--- config.mk ---
export PLATFORM = ihp-sg13g2
export DESIGN_NAME = spi_frame_responder
export DESIGN_NICKNAME = d
export VERILOG_FILES = /design/src/rtl/spi_frame_responder.sv
export SDC_FILE = /design/constraint.sdc
export NUM_CORES = 1
export LEC_CHECK = 0
export ABC_AREA = 1
export BUFFER_PORTS_ARGS = -buffer_cell sg13g2_buf_2
export CAP_MARGIN = 20
export CORE_AREA = 24 24 126 129
export DETAILED_ROUTE_END_ITERATION = 12
export DIE_AREA = 0 0 150 153
export GPL_TIMING_DRIVEN = 0
export MAX_ROUTING_LAYER = Metal4
export PLACE_DENSITY = 0.76
export SYNTH_ARGS = -nofsm -noshare
export SYNTH_HDL_FRONTEND = slang
export SYNTH_SLANG_ARGS = --single-unit
--- constraint.sdc ---
create_clock -name CLK_40 -period 4.7 [get_ports CLK_40]
set_clock_uncertainty 0.2 [all_clocks]
set_input_delay 0.94 -clock CLK_40 [delete_from_list [all_inputs] [get_ports CLK_40]]
set_output_delay 0.94 -clock CLK_40 [all_outputs]
set_load 0.01 [all_outputs]
--- src/rtl/spi_frame_responder.sv ---
// SPI mode-0 target that streams frame memory (cmd 0x03 + 16-bit address) or an ID byte (cmd 0x9F).
// All SPI inputs are 2-flop synchronised into CLK_40; SCK edges are detected on the synchronised value.
module spi_frame_responder #(
  parameter int          ADDR_W  = 16,
  parameter logic [7:0]  ID_BYTE = 8'hBA
) (
  input  logic              CLK_40,
  input  logic              reset,
  input  logic              SPI_clk,
  input  logic              chip_select,
  input  logic              MOSI,
  output logic              MISO,
  output logic              mem_rd,
  output logic [ADDR_W-1:0] mem_addr,
  input  logic [7:0]        mem_rdata,
  output logic              busy,
  output logic              cmd_err
);

  localparam logic [2:0] S_IDLE    = 3'd0;
  localparam logic [2:0] S_CMD     = 3'd1;
  localparam logic [2:0] S_ADDR_HI = 3'd2;
  localparam logic [2:0] S_ADDR_LO = 3'd3;
  localparam logic [2:0] S_STREAM  = 3'd4;
  localparam logic [2:0] S_ID_OUT  = 3'd5;
  localparam logic [2:0] S_IGNORE  = 3'd6;

  logic [1:0]        r_sck_s, r_cs_s, r_mosi_s;
  logic              r_sck_d, r_cs_d;
  logic [2:0]        r_state;
  logic [2:0]        r_bitcnt;
  logic [6:0]        r_shift_in;
  logic [14:0]       r_addr_sr;
  logic [7:0]        r_shift_out;
  logic [ADDR_W-1:0] r_addr;
  logic              r_miso, r_mem_rd, r_load, r_cmd_err;

  logic              w_sck_rise, w_sck_fall, w_cs_fall, w_cs_edge, w_mosi;
  logic [7:0]        w_byte;
  logic [15:0]       w_addr16;

  assign w_sck_rise = r_sck_s[1] & ~r_sck_d;
  assign w_sck_fall = ~r_sck_s[1] & r_sck_d;
  assign w_cs_fall  = ~r_cs_s[1] & r_cs_d;
  assign w_cs_edge  = r_cs_s[1] ^ r_cs_d;
  assign w_mosi     = r_mosi_s[1];
  assign w_byte     = {r_shift_in, w_mosi};
  assign w_addr16   = {r_addr_sr, w_mosi};

  // CS synchronisers reset to "selected" so a select held across reset is not seen as a fresh edge.
  always_ff @(posedge CLK_40 or posedge reset) begin
    if (reset) begin
      r_sck_s     <= '0;
      r_cs_s      <= '0;
      r_mosi_s    <= '0;
      r_sck_d     <= 1'b0;
      r_cs_d      <= 1'b0;
      r_state     <= S_IDLE;
      r_bitcnt    <= '0;
      r_shift_in  <= '0;
      r_addr_sr   <= '0;
      r_shift_out <= '0;
      r_addr      <= '0;
      r_miso      <= 1'b1;
      r_mem_rd    <= 1'b0;
      r_load      <= 1'b0;
      r_cmd_err   <= 1'b0;
    end else begin
      r_sck_s  <= {r_sck_s[0], SPI_clk};
      r_cs_s   <= {r_cs_s[0], chip_select};
      r_mosi_s <= {r_mosi_s[0], MOSI};
      r_sck_d  <= r_sck_s[1];
      r_cs_d   <= r_cs_s[1];
      r_mem_rd <= 1'b0;
      r_load   <= r_mem_rd;
      // Read data is valid the cycle after mem_rd, so capture one cycle after r_load is set.
      if (r_load && r_state == S_STREAM)
        r_shift_out <= mem_rdata;

      if (r_state == S_IDLE) begin
        r_miso <= 1'b1;
        if (w_cs_fall) begin
          r_state    <= S_CMD;
          r_bitcnt   <= '0;
          r_shift_in <= '0;
        end
      end else if (r_cs_s[1]) begin
        r_state  <= S_IDLE;
        r_miso   <= 1'b1;
        r_bitcnt <= '0;
        r_load   <= 1'b0;
      end else if (!w_cs_edge && w_sck_rise) begin
        case (r_state)
          S_CMD: begin
            r_shift_in <= w_byte[6:0];
            r_bitcnt   <= r_bitcnt + 3'd1;
            if (r_bitcnt == 3'd7) begin
              if (w_byte == 8'h03) begin
                r_state <= S_ADDR_HI;
              end else if (w_byte == 8'h9F) begin
                r_state     <= S_ID_OUT;
                r_shift_out <= ID_BYTE;
              end else begin
                r_state   <= S_IGNORE;
                r_cmd_err <= 1'b1;
              end
            end
          end
          S_ADDR_HI: begin
            r_addr_sr <= w_addr16[14:0];
            r_bitcnt  <= r_bitcnt + 3'd1;
            if (r_bitcnt == 3'd7)
              r_state <= S_ADDR_LO;
          end
          S_ADDR_LO: begin
            r_addr_sr <= w_addr16[14:0];
            r_bitcnt  <= r_bitcnt + 3'd1;
            if (r_bitcnt == 3'd7) begin
              r_state  <= S_STREAM;
              r_addr   <= ADDR_W'(w_addr16);
              r_mem_rd <= 1'b1;
            end
          end
          default: ;
        endcase
      end else if (!w_cs_edge && w_sck_fall) begin
        if (r_state == S_STREAM || r_state == S_ID_OUT) begin
          r_miso      <= r_shift_out[7];
          r_shift_out <= {r_shift_out[6:0], 1'b0};
          r_bitcnt    <= r_bitcnt + 3'd1;
          // Bit 0 is going out: prefetch the next byte well before its bit-7 edge.
          if (r_bitcnt == 3'd7) begin
            if (r_state == S_STREAM) begin
              r_addr   <= r_addr + 1'b1;
              r_mem_rd <= 1'b1;
            end else begin
              r_shift_out <= ID_BYTE;
            end
          end
        end
      end
    end
  end

  assign MISO     = r_miso;
  assign mem_rd   = r_mem_rd;
  assign mem_addr = r_addr;
  assign busy     = (r_state != S_IDLE);
  assign cmd_err  = r_cmd_err;

endmodule

==> results of run 1 <==
[cell type report]
| cell class | instances | area, um^2 |
|---|---|---|
| buffer | 9 | 111 |
| clock buffer | 17 | 392 |
| fill | 557 | 4000 |
| inverter | 64 | 352 |
| multi-input combinational | 216 | 1910 |
| sequential | 64 | 3140 |
| timing repair buffer | 56 | 483 |
[state kept, by name, summed over array words and instances (netlist names), 2 cells and up]
signal / count
r_cs_s: 2
r_state: 3
r_addr_sr: 15
r_bitcnt: 3
r_sck_s: 2
mem_addr: 16
r_mosi_s: 2
r_shift_in: 7
r_shift_out: 8
[power by group]
group          total [mW]  switching, mW  internal [mW]
Clock               0.401          0.145          0.256
Sequential          0.910         0.0367          0.874
Combinational       0.202          0.130         0.0729
Total                1.51          0.311           1.20
[metal layers]
layer | global-route usage | vias up | routed length, um
Metal1 | - | 1350 | -
Metal2 | 0.157 | 1203 | 5140
Metal3 | 0.104 | 95 | 4650
Metal4 | 0.000588 | 0 | 518
Metal5 | - | - | 0
[cells in the final DEF, fill, tap and decap left out, drive strengths merged, types with 7 or more instances in the layout]
cell	n
a21oi	31
a22oi	12
buf	80
dfrbpq	64
inv	64
nand2	53
nand3	12
nor2	33
nor3	7
o21ai	49
[metrics by stage]
step,util,std cells,power [mW]
after floorplan,-,353,1.05
after global placement,0.558,385,1.10
after detailed placement,0.574,407,1.12
after CTS,0.615,426,1.52
after global routing,0.615,426,1.58
final,0.615,426,1.51
[worst paths after layout]
check	from	to	cells after the start	slack, ns
max	r_state[0]	busy	6	2.41
min	r_sck_s[0]	r_sck_s[1]	0	0.002
max reg2reg	r_cs_s[1]	mem_addr[5]	12	2.79
min reg2reg	r_sck_s[0]	r_sck_s[1]	0	0.002
max in group asynchronous	reset	r_mosi_s[0]	5	2.97
min in group asynchronous	reset	r_addr_sr[9]	3	0.80
[kinds of logic (layout without fill, tap and decap cells)]
kind of cell / after synthesis / in the layout / synth area share
and+or+nand+nor: 119 / 119 / 0.178
AOI/OAI and AO/OA: 93 / 93 / 0.158
buffers and inverters: 73 / 146 / 0.0840
DFF: 64 / 64 / 0.569
xor gates and xnor gates: 3 / 3 / 0.00791
muxes: 1 / 1 / 0.00329
[worst max-delay path: cells and delay by family (launching register included)]
kind	cells	cell delay (ns)
buf+inv	4	0.42
flops	1	0.20
simple gates	2	0.22
[repair_timing]
| item | CTS | global route |
|---|---|---|
| hold endpoints to repair | 2 | 0 |
| hold buffers | 2 | 0 |
| setup buffers | 0 | 0 |
| gates resized for setup | 0 | 0 |
==> metrics.cfg, run 1 <==
[layout]
design_area_um2 = 6380
final_nets = 441
num_antenna_cells = 0
syn_to_final_growth_pct = 15.9
layout-drive-gt1-share = 0.153

[worst_setup_path]
cp_slowest_cell = dfrbpq_1
critPathKind = reg2out
cp-start-kind = register
crit_fanout = 8
arrival_ns = 1.15
setup.worst_path.end_class = output pin
critPathMaxStageDelay_ns = 0.20
path_cells = nor2_1, inv_1, nor2_1, inv_1, buf_1, buf_2
required_ns = 3.56

[clocking]
cts_buffers = 17
cts.sinks = 64
cts_tree = built
ctsLongestPathBuffers = 2
clkSlewWorstSetupHoldPaths_ns = 0.03
clk_latency_ns = 0.33
htreeDepth = 4
clockRootBuffer = buf_4

[sta]
fin_crit_ns = 2.29
rsz0062_at_grt = false
worst_pin_slew_ns = 0.333
setup_ws_ns = 2.41
final_max_slew_viol_count = 0
hold_ws_ns = 0.00200
tns_ns = 0
fin_crit_sh = 0.487
finalHoldViolations = 0
relSlewSlack = 0.867
setup_viol = 0
fanout_violations = 1
fmax_ghz = 0.437

[grt]
grt_pass1_vias = 2656
antenna_found_initial = 0
grt_max_degree = 17
grt_pass1_wl_mm = 16.5
grt_usage = 0.0886
grt-ovfl-total = 0

[synthesis]
syn-num-nets = 366
synth_most_common_cell = dfrbpq_1
synth_top_area_cell = dfrbpq_1
synth_area_um2 = 5510
ys_warn_count = 1
synth_ff_type = dfrbpq_1
yosys-top-cells-area = dfrbpq_1 (57%), o21ai_1 (8.1%), nand2_1 (6.5%)
synth_top_area_share = 0.569
synth_area_per_cell_um2 = 15.6
syn_inst = 353
yosys-top-cells-count = dfrbpq_1 (64), inv_1 (62), nand2_1 (49), o21ai_1 (49), nor2_1 (32)
synth.distinct_cells = 26
yosysSeqAreaShare = 0.569
synth-seq-cells = 64

[run_status]
status = complete, but fails checks
violations = max-fanout violations

[routing]
drc_errors = 0
viasPerCell = 6.22
ant_nets = 0
drtIter0Drc = 204
dr_total_vias = 2648
dr.pass1.iters = 4
drt_wl_total_mm = 10.3
routedWlPerCell_um = 24.2

[floorplan]
initial_utilization = 0.530
io_pins = 33
die_h_um = 153
row_count = 27
die_width_um = 150
core_um2 = 10400
tap_cells = 0
die_area_um2 = 23000

[placement]
dpl_worst_slack_ns = 2.63
placed_area_um2 = 5960
gp_congestion = 0.575
hpwl_mm = 7.82
port_buffers = 32

[power]
power_density_nw_per_um2 = 237
ir_worst_vdd_v = 0.00311
power.leakage_nw = 284

[worst_hold_path]
worstHoldPathType = reg2reg

[run]
max-cap-violations = 0

No activity file was read; power rests on OpenSTA's default activity.
==> run 2: changes to the inputs <==
==> constraint.sdc (replaced) <==
create_clock -name CLK_40 -period 2.3 [get_ports CLK_40]
set_clock_uncertainty 0.2 [all_clocks]
set_input_delay 0.46 -clock CLK_40 [delete_from_list [all_inputs] [get_ports CLK_40]]
set_output_delay 0.46 -clock CLK_40 [all_outputs]
set_load 0.01 [all_outputs]
==> run 2 against run 1 <==
The run ends with negative hold slack, max-fanout violations unresolved. Sequential share of layout area down 0.37 points. Sequential power up 100%. Core utilization up 0.47 points. Largest cell class unchanged. Worst setup slack worse by 2.0 ns. Via count up 0.68%. Largest power group unchanged. Global-route usage unchanged. First-iteration DRC count up 15%. Combinational power up 110%. Die area unchanged. Sequential cell count unchanged.
==> metrics.cfg, run 2 (synthesis results as in run 1) <==
[layout]
nFillCells = 553
layout-drive-gt1-share = 0.152
syn_to_final_growth_pct = 16.8
largest_reg_flops = 16
mostFrequentLayoutCells = dfrbpq_1 (64), inv_1 (62), nand2_1 (49), o21ai_1 (49), buf_2 (35)
utilization = 0.619
final_common_cell = dfrbpq_1
final_nets = 444
fin_cells = 429
num_antenna_cells = 0

[worst_setup_path]
r2r_start = r_cs_s[1]
required_ns = 2.31
critPathKind = reg2reg
setup.worst_path.start = r_cs_s[1]
cp_slowest_cell = dfrbpq_1
critPathMaxStageDelay_ns = 0.26
arrival_ns = 1.91
cp-start-kind = register
setup.worst_path.end_class = register
reg2reg_depth = 12
crit_fanout = 8
rrSetupSlack_ns = 0.40
path_cells = xnor2_1, nand2_2, inv_2, nand2_1, o21ai_1, nand2_2, inv_1, buf_2, buf_1, o21ai_1, inv_1, a22oi_1
rr_endpoint = mem_addr[5]

[grt]
grt-ovfl-total = 0
grt_usage = 0.0886
grt_pass1_wl_mm = 16.5
grt_pass1_vias = 2656
antenna_found_initial = 0
grt_max_degree = 17

[run_status]
status = complete, but fails checks
violations = negative hold slack, max-fanout violations

[worst_hold_path]
whs_path_depth = 0
whs_endpoint = r_sck_s[1]
hp-start = r_sck_s[0]
worstHoldPathType = reg2reg

[floorplan]
die_area_um2 = 23000
io_pins = 33
initial_utilization = 0.530
row_count = 27
die_h_um = 153
die_width_um = 150
tap_cells = 0
core_um2 = 10400

[power]
power_density_nw_per_um2 = 482
power.leakage_nw = 282
power_mw = 3.10
ir_worst_vdd_v = 0.00640

[sta]
fmax_ghz = 0.526
setup_ws_ns = 0.400
finalHoldViolations = 1
fin_crit_sh = 0.826
fin_crit_ns = 1.90
rsz0062_at_grt = false
worst_pin_slew_ns = 0.348
relSlewSlack = 0.861
setup_viol = 0
final_max_slew_viol_count = 0
hold_ws_ns = -0.000535
fanout_violations = 1

[clocking]
cts_buffers = 17
clockRootBuffer = buf_4
cts.sinks = 64
htreeDepth = 4
ctsLongestPathBuffers = 2
cts_tree = built
cts_setup_buffers = 0
clk_latency_ns = 0.33
clkSlewWorstSetupHoldPaths_ns = 0.03

[placement]
gp_congestion = 0.575
dp_cells = 407
hpwl_mm = 7.82
dpl_worst_slack_ns = 0.417
port_buffers = 32

[routing]
dr.pass1.iters = 4
dr_wl_metal3_mm = 4.65
wl_metal4_um = 449
viasPerCell = 6.21
routedWlPerCell_um = 24.0
drt_wl_total_mm = 10.3
drtIter0Drc = 234
wl_metal2_mm = 5.20
drc_errors = 0
ant_nets = 0
dr_total_vias = 2666

[run]
max-cap-violations = 0

-- run 2: worst max-delay path by stage --
| stage | depth (start not counted) | endpoint | slack (ns) |
|---|---|---|---|
| floorplan | 1 | MISO | 0.31 |
| global placement | 2 | mem_addr[11] | -0.14 |
| detailed placement | 12 | mem_addr[8] | 0.42 |
| CTS | 12 | mem_addr[5] | 0.41 |
| global route | 12 | mem_addr[8] | 0.20 |
| finish | 12 | mem_addr[5] | 0.40 |
-- run 2: through the flow --
step           instance area (um^2)  TNS [ns]
2_1_floorplan                  5510         0
3_3_place_gp                   5800     -8.25
3_5_place_dp                   5960         0
4_1_cts                        6380         0
5_1_grt                        6430         0
6_report                       6430         0
-- run 2: worst max-delay path: cells and delay by family, from the launching register on --
family                    cells  cell delay, ns
xor gates and xnor gates      1            0.15
and+or+nand+nor               3            0.37
AOI/OAI and AO/OA             3            0.22
buffers and inverters         5            0.57
DFF                           1            0.26
-- run 2: routing by layer --
layer	global-route usage	part of all wire
Metal2	0.157	0.50
Metal3	0.104	0.45
Metal4	0.000588	0.044
Metal5	-	0
-- run 2: power by group --
group	switching, mW	total, mW	internal (mW)
combinational	0.265	0.417	0.152
sequential	0.0754	1.86	1.79
clock	0.297	0.820	0.523
total	0.637	3.10	2.46
-- run 2: what timing repair did --
action	4_1_cts	5_1_grt
hold endpoints to repair	2	3
gates resized for setup	0	0
hold buffers	2	3
-- run 2: cell type report --
type	instances	area (um^2)	share of cell area
clock buffers	17	392	0.0609
repair buffers	59	532	0.0827
inverters	64	352	0.0547
flip-flops and latches	64	3140	0.487
multi-input cells	216	1910	0.297
plain buffers	9	111	0.0172
==> run 3: changes to the inputs <==
==> constraint.sdc (replaced) <==
create_clock -name CLK_40 -period 2 [get_ports CLK_40]
set_clock_uncertainty 0.2 [all_clocks]
set_input_delay 0.4 -clock CLK_40 [delete_from_list [all_inputs] [get_ports CLK_40]]
set_output_delay 0.4 -clock CLK_40 [all_outputs]
set_load 0.01 [all_outputs]
==> run 3 against run 2 <==
The run still ends with negative hold slack, max-fanout violations unresolved. Non-clock buffer count up 2. Final area increased by 0.31%. Final cell count up 0.47%. Sequential share of layout area down 0.15 points. Global-route usage about the same. Critical path type unchanged. Largest cell class unchanged. Highest routed layer unchanged.
==> metrics.cfg, run 3 (synthesis results as in run 1) <==
[grt]
grt_pass1_wl_mm = 16.5
antenna_found_initial = 0
grt_usage = 0.0887
grt-ovfl-total = 0
grt_pass1_vias = 2671
grt_max_degree = 17

[floorplan]
die_width_um = 150
die_h_um = 153
die_area_um2 = 23000
initial_utilization = 0.530
io_pins = 33
core_um2 = 10400
tap_cells = 0
row_count = 27

[worst_setup_path]
arrival_ns = 1.78
setup.worst_path.end_class = register
rr_endpoint = r_shift_in[1]
cp_slowest_cell = dfrbpq_1
crit_fanout = 8
cpLargestDelayFamily = simple AND/OR/NAND/NOR gates
critPathMaxStageDelay_ns = 0.26
critPathKind = reg2reg
rrSetupSlack_ns = 0.21
r2r_start = r_cs_s[1]
reg2reg_depth = 9
cp.buffers_inverters = 3
cp-start-kind = register
required_ns = 2.00
path_cells = xnor2_1, nand2_2, nor3_1, inv_1, a22oi_1, buf_2, buf_1, nand3_1, o21ai_1

[routing]
dr_total_vias = 2653
viasPerCell = 6.16
drt_wl_total_mm = 10.3
dr.pass1.iters = 4
routedWlPerCell_um = 23.8
drc_errors = 0
ant_nets = 0
drtIter0Drc = 211

[layout]
layout-drive-gt1-share = 0.155
area.sequential_um2 = 3140
largest_reg_flops = 16
final_common_cell = dfrbpq_1
design_area_um2 = 6450
multi_input_area_um2 = 1910
syn_to_final_growth_pct = 17.1
nFillCells = 551
final_nets = 446
num_antenna_cells = 0
utilization = 0.621
mostFrequentLayoutCells = dfrbpq_1 (64), inv_1 (62), o21ai_1 (49)

[placement]
port_buffers = 32
hpwl_mm = 7.82
placed_area_um2 = 5960
gp_congestion = 0.575

[clocking]
htreeDepth = 4
clkSlewWorstSetupHoldPaths_ns = 0.03
clockRootBuffer = buf_4
ctsLongestPathBuffers = 2
cts_buffers = 17
cts_tree = built
cts.sinks = 64
clk_latency_ns = 0.33

[sta]
rsz0062_at_grt = false
hold_ws_ns = -0.00495
setup_viol = 0
fin_crit_ns = 1.79
finalHoldViolations = 1
fmax_ghz = 0.559
fanout_violations = 1
final_max_slew_viol_count = 0
relSlewSlack = 0.869
worst_pin_slew_ns = 0.328
fin_crit_sh = 0.894

[power]
power_density_nw_per_um2 = 552
ir_worst_vdd_v = 0.00732
power.leakage_nw = 282
power_mw = 3.56

[worst_hold_path]
hp-start = r_sck_s[0]
whs_path_depth = 0
whs_endpoint = r_sck_s[1]
worstHoldPathType = reg2reg

[run_status]
status = complete, but fails checks
violations = negative hold slack, max-fanout violations

[run]
max-cap-violations = 0

-- run 3: per-stage QoR --
step,setup slack (ns),TNS [ns],instances
floorplan,0.0712,0,353
global placement,-0.378,-23.61,385
detailed placement,0.117,0,407
CTS,0.109,0,429
global route,0.000748,0,431
finish,0.211,0,431
-- run 3: final cells by class --
cell class	instances	area share
Timing Repair Buffer	61	0.0849
Clock buffer	17	0.0607
Inverter	64	0.0546
Multi-Input combinational cell	216	0.297
Buffer	9	0.0172
Sequential cell	64	0.486
-- run 3: power breakdown --
| part | switching (mW) | internal (mW) |
|---|---|---|
| logic | 0.302 | 0.175 |
| clock network | 0.343 | 0.601 |
| registers | 0.0865 | 2.05 |
| total | 0.731 | 2.83 |
-- run 3: metal layers --
layer / routed length (um) / GRT usage / up-vias
Metal5: 0 / - / -
Metal4: 606 / 0.000588 / 0
Metal3: 4590 / 0.104 / 113
Metal2: 5070 / 0.158 / 1176
Metal1: - / - / 1364
-- run 3: worst max path at each step --
stage	from	end	slack, ns	depth (start not counted)
after global routing	mem_addr[0]	mem_addr[15]	0.0007	11
after floorplan	reset	MISO	0.07	1
after CTS	r_cs_s[1]	mem_addr[5]	0.11	12
after global placement	reset	mem_addr[11]	-0.38	2
final	r_cs_s[1]	r_shift_in[1]	0.21	9
after detailed placement	r_cs_s[1]	mem_addr[8]	0.12	12
-- run 3: worst reg2reg max path, stage delays in order, from the launching register on --
cell and delay (ns):
dfrbpq_1 0.26, xnor2_1 0.17, nand2_2 0.11, nor3_1 0.18, inv_1 0.07, a22oi_1 0.18, buf_2 0.15, buf_1 0.16
nand3_1 0.11, o21ai_1 0.06
-- run 3: what timing repair did --
action                                  CTS  global route
setup buffers                             0             2
gates resized for setup                   0             2
endpoints found under the setup margin    0            18
endpoints found under the hold margin     5             0
hold buffers                              5             0
